[src/rtl/exe_issue_ctrl.sv]
// Issue stage in front of a registered execution unit.
// Requests are queued in a small FIFO, issued one at a time to the unit's
// operand registers, and the unit's result/status is handed downstream with
// a valid/ready handshake. Results with a non-zero status are counted.
module exe_issue_ctrl #(
    parameter int m     = 4,
    parameter int n     = 2,
    parameter int DEPTH = 4,
    parameter int CW    = 8
) (
    input  logic                       i_clk,
    input  logic                       i_rsn,
    input  logic                       i_valid,
    output logic                       o_ready,
    input  logic [n-1:0]               i_oper,
    input  logic [m-1:0]               i_argA,
    input  logic [m-1:0]               i_argB,
    output logic [n-1:0]               o_oper,
    output logic [m-1:0]               o_argA,
    output logic [m-1:0]               o_argB,
    input  logic [m-1:0]               i_exe_result,
    input  logic [1:0]                 i_exe_status,
    output logic                       o_res_valid,
    input  logic                       i_res_ready,
    output logic [m-1:0]               o_result,
    output logic [1:0]                 o_status,
    output logic [$clog2(DEPTH):0]     o_level,
    output logic [CW-1:0]              o_err_cnt
);

    localparam int AW = $clog2(DEPTH);
    localparam int LW = AW + 1;
    localparam int EW = n + 2 * m;

    typedef enum logic [1:0] {
        IDLE   = 2'd0,
        ISSUE  = 2'd1,
        RESULT = 2'd2
    } state_t;

    state_t          state;
    state_t          state_nxt;
    logic [EW-1:0]   mem [DEPTH];
    logic [AW-1:0]   wr_ptr;
    logic [AW-1:0]   rd_ptr;
    logic [LW-1:0]   level;
    logic            push;
    logic            pop;
    logic            res_hs;

    assign o_ready     = (level != LW'(DEPTH));
    assign push        = i_valid && o_ready;
    assign o_level     = level;
    assign o_res_valid = (state == RESULT);
    assign o_result    = o_res_valid ? i_exe_result : '0;
    assign o_status    = o_res_valid ? i_exe_status : 2'b00;
    assign res_hs      = o_res_valid && i_res_ready;

    // Next-state and pop decision: only one operation may be in flight.
    always_comb begin
        state_nxt = state;
        pop       = 1'b0;
        case (state)
            IDLE: begin
                if (level != '0) begin
                    pop       = 1'b1;
                    state_nxt = ISSUE;
                end
            end
            ISSUE: begin
                state_nxt = RESULT;
            end
            RESULT: begin
                if (i_res_ready) begin
                    if (level != '0) begin
                        pop       = 1'b1;
                        state_nxt = ISSUE;
                    end else begin
                        state_nxt = IDLE;
                    end
                end
            end
            default: begin
                state_nxt = IDLE;
            end
        endcase
    end

    // State register.
    always_ff @(posedge i_clk or negedge i_rsn) begin
        if (!i_rsn) begin
            state <= IDLE;
        end else begin
            state <= state_nxt;
        end
    end

    // FIFO storage; contents are don't-care until written, so no reset.
    always_ff @(posedge i_clk) begin
        if (push) begin
            mem[wr_ptr] <= {i_oper, i_argA, i_argB};
        end
    end

    // FIFO pointers and occupancy; pointers wrap naturally at DEPTH.
    always_ff @(posedge i_clk or negedge i_rsn) begin
        if (!i_rsn) begin
            wr_ptr <= '0;
            rd_ptr <= '0;
            level  <= '0;
        end else begin
            if (push) begin
                wr_ptr <= wr_ptr + AW'(1);
            end
            if (pop) begin
                rd_ptr <= rd_ptr + AW'(1);
            end
            level <= level + LW'(push) - LW'(pop);
        end
    end

    // Operand registers load the FIFO head on a pop and hold otherwise.
    always_ff @(posedge i_clk or negedge i_rsn) begin
        if (!i_rsn) begin
            o_oper <= '0;
            o_argA <= '0;
            o_argB <= '0;
        end else if (pop) begin
            {o_oper, o_argA, o_argB} <= mem[rd_ptr];
        end
    end

    // Saturating count of accepted results with non-zero status.
    always_ff @(posedge i_clk or negedge i_rsn) begin
        if (!i_rsn) begin
            o_err_cnt <= '0;
        end else if (res_hs && (o_status != 2'b00) && (o_err_cnt != '1)) begin
            o_err_cnt <= o_err_cnt + CW'(1);
        end
    end

endmodule

[config.mk]
export PLATFORM = asap7
export DESIGN_NAME = exe_issue_ctrl
export DESIGN_NICKNAME = d
export VERILOG_FILES = /design/src/rtl/exe_issue_ctrl.sv
export SDC_FILE = /design/constraint.sdc
export NUM_CORES = 1
export LEC_CHECK = 0
export ABC_CLOCK_PERIOD_IN_PS = 300
export BUFFER_PORTS_ARGS = -buffer_cell BUFx4_ASAP7_75t_R
export CORE_UTILIZATION = 58
export CORNER = BC
export DETAILED_ROUTE_END_ITERATION = 8
export HOLD_SLACK_MARGIN = 12.0
export PLACE_DENSITY = 0.85
export SYNTH_ARGS = -nofsm -noshare
export SYNTH_HDL_FRONTEND = slang
export SYNTH_SLANG_ARGS = --single-unit
[constraint.sdc]
# times in ps, capacitances in fF
create_clock -name i_clk -period 300 [get_ports i_clk]
set_input_delay 30 -clock i_clk [delete_from_list [all_inputs] [get_ports i_clk]]
set_output_delay 30 -clock i_clk [all_outputs]
set_load 2 [all_outputs]
==> reports/results.txt, run 1 <==
Run status -> finished, final reports clean
Clock skew -> 4.39 ps
Leak -> 30.9 nW
Synth area leaders -> DFFHQNx1, DFFASRHQNx1, AO21x1
Distinct cells, synth -> 25
First-pass GRT wire length -> 1.39 mm
Max Cap Violations -> 0
Worst-Margin Slew -> 124 ps
Antenna diodes -> 0
Iteration-0 DRC Markers -> 91
Reg2reg path depth -> 7
PortBufs -> 48
Share of layout cells above drive strength 1 -> 32.2%
Top Ports -> 49
Setup TNS -> 0 ps
Synth top area share -> 25.4%
DP Wirelength -> 569 µm
Avg WL per Cell -> 1.70 µm
Die width -> 10.9 µm
Most frequent cell after synthesis -> INVx1
Row count -> 32
Seq/Total Area, Yosys -> 47.7%
DR vias/cell -> 6.56
Filler Cell Count -> 422
Number of CTS-inserted buffers -> 9
Design area -> 55.7 µm²
Dpl cell area -> 52.5 µm²
Async SR Flop Fraction -> 40.3%
Largest net degree at the start of global routing -> 28
Global placer's final weighted congestion -> 0.534
R2R Setup Slk -> 52 ps
Synth warn -> 1
CTS tree -> built
Post-DRT Antenna Nets -> 0
Setup violators final -> 0
Synth Cell Area -> 45.9 µm²
Vias -> 3334
Post-route clock period utilization -> 82.7%
GR Overflow Total -> 0
H-tree Lvls -> 3
Post-synthesis cell count -> 350
Die height -> 10.9 µm
Root buf cell -> BUFx2
Top cells by count, synth -> INVx1, AO21x1, DFFHQNx1
Crit-path max FO -> 13
DRC viols -> 0
Critical path type -> reg -> reg
Clock Latency Late Sink -> 47 ps
Syn Area/Cell -> 0.131 µm²
RSZ-0062 raised after global routing -> no
Total Nets Final -> 460
HP Start -> i_argB[1]
Worst path arrival time -> 284 ps
Hold endpoint -> mem[0][1]$_DFFE_PP_
Largest area contributor in the netlist -> DFFHQNx1
Top FF cell, synth -> DFFHQNx1
PwrDens -> 35600 nW/µm²
Clk slew on worst S/H paths -> 25 ps
Core box area -> 76.5 µm²
Maximum vdd drop -> 8.49 mV
CTS Sinks -> 67
FMAX -> 4.03 GHz
Critical path launch point type -> register
#FFs+latches synth -> 67
All-layer global routing usage -> 9.02%
Relative slew slack -> 61.4%
Hold WC Path Type -> in -> reg
Layout area overhead -> 21.3%
Initial Util -> 60.0%
Max-slew violations -> 0
Routed WL -> 864 µm
Post-CTS Resized -> 0
Cells on Worst Hold Path -> 3
Drt pass-1 iters -> 2
Worst R2R End -> o_level[2]$_DFF_PN0_
Critical Path End Type -> register
Final min period -> 248 ps
Reg2Reg Launch Point -> o_level[2]$_DFF_PN0_
Max Root-Sink Buffers -> 2
Vias in the first global route -> 3086
Final hold vios -> 0
Req. time, crit path -> 336 ps
Die Footprint -> 119 µm²
cells by family after synthesis:
family | share of synthesized area, %
fa+ha+maj | 0.445
compound gates | 18.0
other cells | 0.0953
simple gates | 21.0
xor+xnor | 3.53
buf+inv | 9.21
flops | 47.7
layout make-up:
| cell class | count | area, µm² | share of cell area [%] |
|---|---|---|---|
| Clock inverter | 5 | 0.394 | 0.707 |
| Timing Repair Buffer | 73 | 6.82 | 12.3 |
| Tap cell | 64 | 1.87 | 3.35 |
| Clock buffer | 11 | 1.21 | 2.17 |
| Sequential cell | 67 | 21.9 | 39.3 |
| Tie cell | 27 | 1.18 | 2.12 |
| Multi-Input combinational cell | 202 | 19.7 | 35.4 |
| Inverter | 59 | 2.58 | 4.63 |
per-layer routing:
metal,share of wire [%],vias up,wire [µm],global-route usage [%]
M5,3.2,0,28,2.85
M1,-,1293,-,-
M2,35,1788,301,19.9
M6,0,0,0,0
M4,11,41,95,3.58
M3,51,212,439,17.8
M7,0,-,0,0
worst max path at each step:
stage	from	to	slack, ps	cells after the start
final	o_level[2]$_DFF_PN0_	o_level[2]$_DFF_PN0_	52	7
after detailed placement	o_level[2]$_DFF_PN0_	o_level[2]$_DFF_PN0_	56	7
after global routing	o_level[1]$_DFF_PN0_	o_level[2]$_DFF_PN0_	47	7
after CTS	o_level[1]$_DFF_PN0_	o_level[2]$_DFF_PN0_	53	7
after global placement	o_level[2]$_DFF_PN0_	o_level[2]$_DFF_PN0_	60	7
after floorplan	o_level[1]$_DFF_PN0_	o_level[2]$_DFF_PN0_	78	7
registers in the layout (all words and copies together), names as in the netlist:
name,cells
mem,40
o_argA,4
o_argB,4
o_err_cnt,8
o_level,3
o_oper,2
rd_ptr,2
state,2
wr_ptr,2
critical path, cell delays in order (launching register included):
cell         delay (ps)
DFFASRHQNx1          62
AND3x1               27
OR2x2                31
XNOR2x2              32
AND2x2               16
FAx1                 17
XNOR2x2              30
XNOR2x2              20
repair_timing:
action,in CTS,in global routing
endpoints found under the hold margin,68,10
hold buffers,13,9
setup buffers,0,0
placed cells by master (no fill, tap or decap):
| cell type | count |
|---|---|
| AOI21x1 | 1 |
| BUFx3 | 2 |
| INVx5 | 1 |
| OA211x2 | 23 |
| OR2x2 | 3 |
| AND3x1 | 36 |
| DFFASRHQNx1 | 27 |
| INVx1 | 59 |
| XNOR2x1 | 1 |
| NAND2x1 | 25 |
| BUFx2 | 31 |
| NOR2x1 | 14 |
| BUFx24 | 1 |
| BUFx6f | 1 |
| BUFx4 | 48 |
| DFFHQNx1 | 40 |
| XNOR2x2 | 9 |
| AND4x1 | 1 |
| OR4x1 | 2 |
| FAx1 | 1 |
| NOR3x1 | 1 |
| OA21x2 | 14 |
| INVx3 | 4 |
| AND2x2 | 5 |
| AO21x1 | 41 |
| TIEHIx1 | 27 |
| OR5x1 | 2 |
| OR3x1 | 19 |
| OAI21x1 | 4 |
| BUFx4f | 1 |
per-stage QoR:
step | power (mW) | util (%) | hold WS (ps) | instances | worst slack, ps
after detailed placement | 1.75 | 68.6 | 40.1 | 470 | 55.8
after floorplan | 1.57 | - | 13.1 | 376 | 78.0
after global placement | 1.74 | 68.6 | 39.6 | 470 | 59.6
final | 1.98 | 72.8 | 16.0 | 508 | 51.8
after global routing | 2.05 | 72.8 | 12.3 | 508 | 47.3
after CTS | 1.98 | 71.9 | 12.2 | 499 | 53.1
power by group:
group	switching, mW	internal, mW
clock network	0.130	0.102
logic	0.448	0.538
registers	0.132	0.631
total	0.710	1.27
(Power assumes the default switching activity.)
==> inputs of run 2 (changes only) <==
Settings changed: ABC_CLOCK_PERIOD_IN_PS 300 to 255.
Clock period 300 ps to 255 ps, I/O delays scaled along.
==> reports/results.txt, run 2 (synthesized netlist as in run 1, its figures left out) <==
Commonest non-fill, non-tap cell in the layout -> INVx1
Avg WL per Cell -> 1.65 µm
M4 wire length -> 83 µm
Detail Route M3 WL -> 425 µm
CTS Sinks -> 67
Commonest cells after routing, fill and taps aside -> INVx1, BUFx4, AO21x1
Setup TNS -> 0 ps
Layout area overhead -> 23.6%
Root buf cell -> BUFx2
R2R Setup Slk -> 23 ps
Run status -> finished, final reports clean
Filler Cell Count -> 371
Number of CTS-inserted buffers -> 9
Leak -> 31.8 nW
Post-DRT Antenna Nets -> 0
Critical Path End Type -> register
Row count -> 32
DP Wirelength -> 571 µm
DR vias/cell -> 6.55
Worst R2R End -> o_level[2]$_DFF_PN0_
Pre-CTS worst setup slack -> 25.6 ps
GR Overflow Total -> 0
Max-slew violations -> 0
Reg2reg path depth -> 7
Area of the multi-input gates -> 19.7 µm²
Final min period -> 232 ps
Critical path type -> reg -> reg
Worst path arrival time -> 268 ps
Worst-Margin Slew -> 97.0 ps
Most flops, register -> mem
Max Cap Violations -> 0
Die height -> 10.9 µm
PwrDens -> 42600 nW/µm²
Max Root-Sink Buffers -> 2
Core box area -> 76.5 µm²
Final hold vios -> 0
PortBufs -> 48
Largest net degree at the start of global routing -> 36
Placed cell count -> 474
Reg area -> 21.9 µm²
Total Nets Final -> 467
Global placer's final weighted congestion -> 0.541
Req. time, crit path -> 291 ps
Share of layout cells above drive strength 1 -> 33.3%
RSZ-0062 raised after global routing -> no
Drt pass-1 iters -> 3
Non-Filler Instances -> 515
Post-route clock period utilization -> 91.1%
Max reg flops -> 40
CTS tree -> built
Vias -> 3373
Clock skew -> 3.86 ps
Relative slew slack -> 69.7%
First-pass GRT wire length -> 1.38 mm
DRC viols -> 0
All-layer global routing usage -> 8.89%
Clock Latency Late Sink -> 46 ps
Setup violators final -> 0
Routed WL -> 851 µm
Crit-path max FO -> 5
Tot Pwr -> 2.42 mW
Die width -> 10.9 µm
Initial Util -> 60.0%
Die Footprint -> 119 µm²
Reg2Reg Launch Point -> o_level[1]$_DFF_PN0_
Antenna diodes -> 0
Vias in the first global route -> 3056
Largest regs -> mem (40), o_err_cnt (8)
Clk slew on worst S/H paths -> 25 ps
H-tree Lvls -> 3
Top Ports -> 49
Hold WC Path Type -> in -> async
FMAX -> 4.30 GHz
Final Worst Setup Slack -> 22.6 ps
Maximum vdd drop -> 9.91 mV
Iteration-0 DRC Markers -> 75
Critical path launch point type -> register
M2 wire length -> 305 µm
-- run 2: cell types whose count changed in the layout (fill, tap and decap cells not counted) --
| cell | change |
|---|---|
| BUFx24 | +1 |
| BUFx12 | +1 |
| INVx3 | -2 |
| BUFx3 | +5 |
| BUFx6f | -1 |
| BUFx2 | +3 |
-- run 2: worst max-delay path, stage by stage (launching register included) --
cell and delay [ps]:
DFFASRHQNx1 61, NAND2x1 25, OA21x2 25, XNOR2x2 28, AND2x2 16, FAx1 17
XNOR2x2 29, XNOR2x2 20
-- run 2: routing by layer --
layer | up-vias | part of all wire, % | GRT usage (%)
M5 | 0 | 4.2 | 3.78
M6 | 0 | 0 | 0
M3 | 211 | 50 | 17.6
M4 | 43 | 9.8 | 2.21
M7 | - | 0 | 0
M2 | 1812 | 36 | 19.9
M1 | 1307 | - | -
-- run 2: cell type report --
type	instances	share of cell area [%]
timing repair buffer	80	12.9
tie	27	2.08
tap	64	3.29
multi-input combinational	202	34.8
clock inverter	3	0.437
inverter	59	4.55
clock buffer	13	3.32
sequential	67	38.6
-- run 2: repair_timing --
action / in CTS / in global routing
hold endpoints to repair: 68 / 1
setup buffers: 0 / 0
resized for setup: 0 / 0
hold buffers: 24 / 1
-- run 2: through the flow --
stage                     cell area, µm²  util (%)  hold slack, ps
after floorplan                     47.0         -            8.60
after global placement              52.8      69.0            35.0
after detailed placement            52.8      69.0            34.9
after CTS                           56.6      74.0            13.2
after global routing                56.7      74.1            14.1
final                               56.7      74.1            15.4
-- run 2: worst max path at each step --
| stage | cells after the start | endpoint | startpoint | slack (ps) |
|---|---|---|---|---|
| 2_1_floorplan | 7 | o_level[2]$_DFF_PN0_ | o_level[1]$_DFF_PN0_ | 33 |
| 6_report | 7 | o_level[2]$_DFF_PN0_ | o_level[1]$_DFF_PN0_ | 23 |
| 4_1_cts | 7 | o_level[2]$_DFF_PN0_ | o_level[1]$_DFF_PN0_ | 23 |
| 5_1_grt | 7 | o_level[2]$_DFF_PN0_ | o_level[1]$_DFF_PN0_ | 18 |
| 3_5_place_dp | 7 | o_level[2]$_DFF_PN0_ | o_level[1]$_DFF_PN0_ | 26 |
| 3_3_place_gp | 7 | o_level[2]$_DFF_PN0_ | o_level[1]$_DFF_PN0_ | 29 |
-- run 2: report_power, final --
part           switching [mW]  total, mW  internal [mW]  leakage, nW
logic                   0.543       1.19          0.646         20.5
clock network           0.157      0.351          0.194         1.80
registers               0.135      0.877          0.742         9.49
total                   0.835       2.42           1.58         31.8
==> inputs of run 3 (changes only) <==
Settings changed: ABC_CLOCK_PERIOD_IN_PS 255 to 230.
Clock period 255 ps to 230 ps, I/O delays scaled along.
==> reports/results.txt, run 3 (synthesized netlist as in run 1, its figures left out) <==
Setup violators final -> 0
CTS Sinks -> 67
GR Overflow Total -> 0
Leak -> 31.3 nW
P_sw -> 0.917 mW
Detail Route M3 WL -> 415 µm
Vias in the first global route -> 3064
Hold WC Path Type -> in -> reg
Root buf cell -> BUFx2
Row count -> 32
DR vias/cell -> 6.51
Clock skew -> 3.77 ps
Internal power component -> 1.67 mW
Sw Ratio -> 35.5%
Crit-path max FO -> 12
DP Wirelength -> 594 µm
Run status -> finished, final reports clean
Post-route clock period utilization -> 95.7%
RSZ-0062 raised after global routing -> no
FMAX -> 4.54 GHz
Initial Util -> 60.0%
Layout area overhead -> 22.8%
Clock power frac -> 10.3%
Worst-Margin Slew -> 95.5 ps
Reg2reg path depth -> 7
Share of power burned in registers -> 38.1%
Max-slew violations -> 0
M4 wire length -> 101 µm
All-layer global routing usage -> 9.16%
Total Nets Final -> 471
Core box area -> 76.5 µm²
Final Worst Setup Slack -> 9.91 ps
Clk slew on worst S/H paths -> 24 ps
Iteration-0 DRC Markers -> 97
Critical Path End Type -> register
Drt pass-1 iters -> 4
Clock Latency Late Sink -> 46 ps
Worst path arrival time -> 256 ps
First-pass GRT wire length -> 1.40 mm
M2 wire length -> 300 µm
DRC viols -> 0
Critical path type -> reg -> reg
CTS tree -> built
Critical path launch point type -> register
Max Cap Violations -> 0
Share of layout cells above drive strength 1 -> 33.8%
Largest regs -> mem (40), o_err_cnt (8)
Global placer's final weighted congestion -> 0.546
Tot Pwr -> 2.59 mW
CP max-delay cell -> DFFASRHQNx1
Buf/Inv on CP -> 1
Maximum vdd drop -> 10.5 mV
Largest net degree at the start of global routing -> 28
CP Cell Sequence -> AND3x1 -> OR2x2 -> BUFx3 -> OR2x2 -> FAx1 -> XNOR2x2 -> XNOR2x2
Top Family by Delay on Critical Path -> simple AND/OR/NAND/NOR gates
Final min period -> 220 ps
R2R Setup Slk -> 10 ps
Die height -> 10.9 µm
Pre-CTS worst setup slack -> 11.6 ps
Setup TNS -> 0 ps
Die Footprint -> 119 µm²
Max incr delay on CP -> 57 ps
Routed WL -> 859 µm
Number of CTS-inserted buffers -> 9
Combinational share of power -> 51.6%
Die width -> 10.9 µm
PortBufs -> 48
Vias -> 3379
PwrDens -> 45900 nW/µm²
Max Root-Sink Buffers -> 2
H-tree Lvls -> 3
Crit path from -> o_level[1]$_DFF_PN0_
Avg WL per Cell -> 1.66 µm
Final hold vios -> 0
Reg2Reg Launch Point -> o_level[1]$_DFF_PN0_
Antenna diodes -> 0
CP Capture Point -> o_level[2]$_DFF_PN0_
Req. time, crit path -> 265 ps
Worst R2R End -> o_level[2]$_DFF_PN0_
Post-DRT Antenna Nets -> 0
Relative slew slack -> 70.1%
Max reg flops -> 40
Commonest cells after routing, fill and taps aside -> INVx1, BUFx4, AO21x1
Most flops, register -> mem
Top Ports -> 49
Commonest non-fill, non-tap cell in the layout -> INVx1
Post-layout util -> 73.7%
Setup bufs post-CTS -> 0
WP depth -> 7
## run 3: cell types whose count changed in the layout (fill, tap and decap cells not counted), sizes merged
cell / delta
BUF: +5
INV: -1
## run 3: worst min-delay path, delay by kind of cell
family | cells | cell delay [ps]
XOR/XNOR | 1 | 18
AO/OA/AOI/OAI | 1 | 15
buffers and inverters | 1 | 17
## run 3: final cells by class
class | instances | area (µm²)
clock buffers | 14 | 1.22
repair buffers | 84 | 7.74
tie cells | 27 | 1.18
inverters | 59 | 2.58
clock inverters | 2 | 0.146
multi-input cells | 202 | 19.7
fillers | 401 | 20.1
well taps | 64 | 1.87
flip-flops and latches | 67 | 21.9
## run 3: layer usage
layer  track usage, %  share of wire (%)  vias to the layer above
M1                  -                  -                     1316
M2               20.6                 35                     1788
M3               17.1                 48                      225
M4               3.14                 12                       50
M5               4.34                4.8                        0
M6                  0                  0                        0
M7                  0                  0                        -
## run 3: what timing repair did
item	4_1_cts	5_1_grt
hold endpoints to repair	68	1
hold buffers	24	1
resized for setup	0	0
## run 3: through the flow
stage | hold WS [ps] | cell area, µm² | instances
2_1_floorplan | 6.10 | 47.0 | 376
3_3_place_gp | 32.4 | 53.2 | 478
3_5_place_dp | 32.5 | 53.2 | 478
4_1_cts | 14.0 | 56.3 | 518
5_1_grt | 12.5 | 56.4 | 519
6_report | 14.4 | 56.4 | 519
## run 3: worst min-delay path by stage
stage | start | end | slack (ps) | cells past startpoint
floorplan | i_rsn | o_argA[0]$_DFFE_PN0P_ | 6 | 0
global route | i_valid | wr_ptr[0]$_DFFE_PN0P_ | 12 | 3
global placement | i_rsn | o_level[1]$_DFF_PN0_ | 32 | 1
CTS | i_valid | wr_ptr[0]$_DFFE_PN0P_ | 14 | 3
finish | i_valid | wr_ptr[0]$_DFFE_PN0P_ | 14 | 3
detailed placement | i_rsn | o_level[1]$_DFF_PN0_ | 32 | 1
## run 3: power groups by stage
stage / logic (mW) / registers, mW / clock network (mW)
CTS: 1.33 / 0.985 / 0.266
global route: 1.39 / 0.998 / 0.280
finish: 1.33 / 0.986 / 0.265
global placement: 1.30 / 1.00 / 0
detailed placement: 1.32 / 1.00 / 0
floorplan: 1.09 / 0.960 / 0
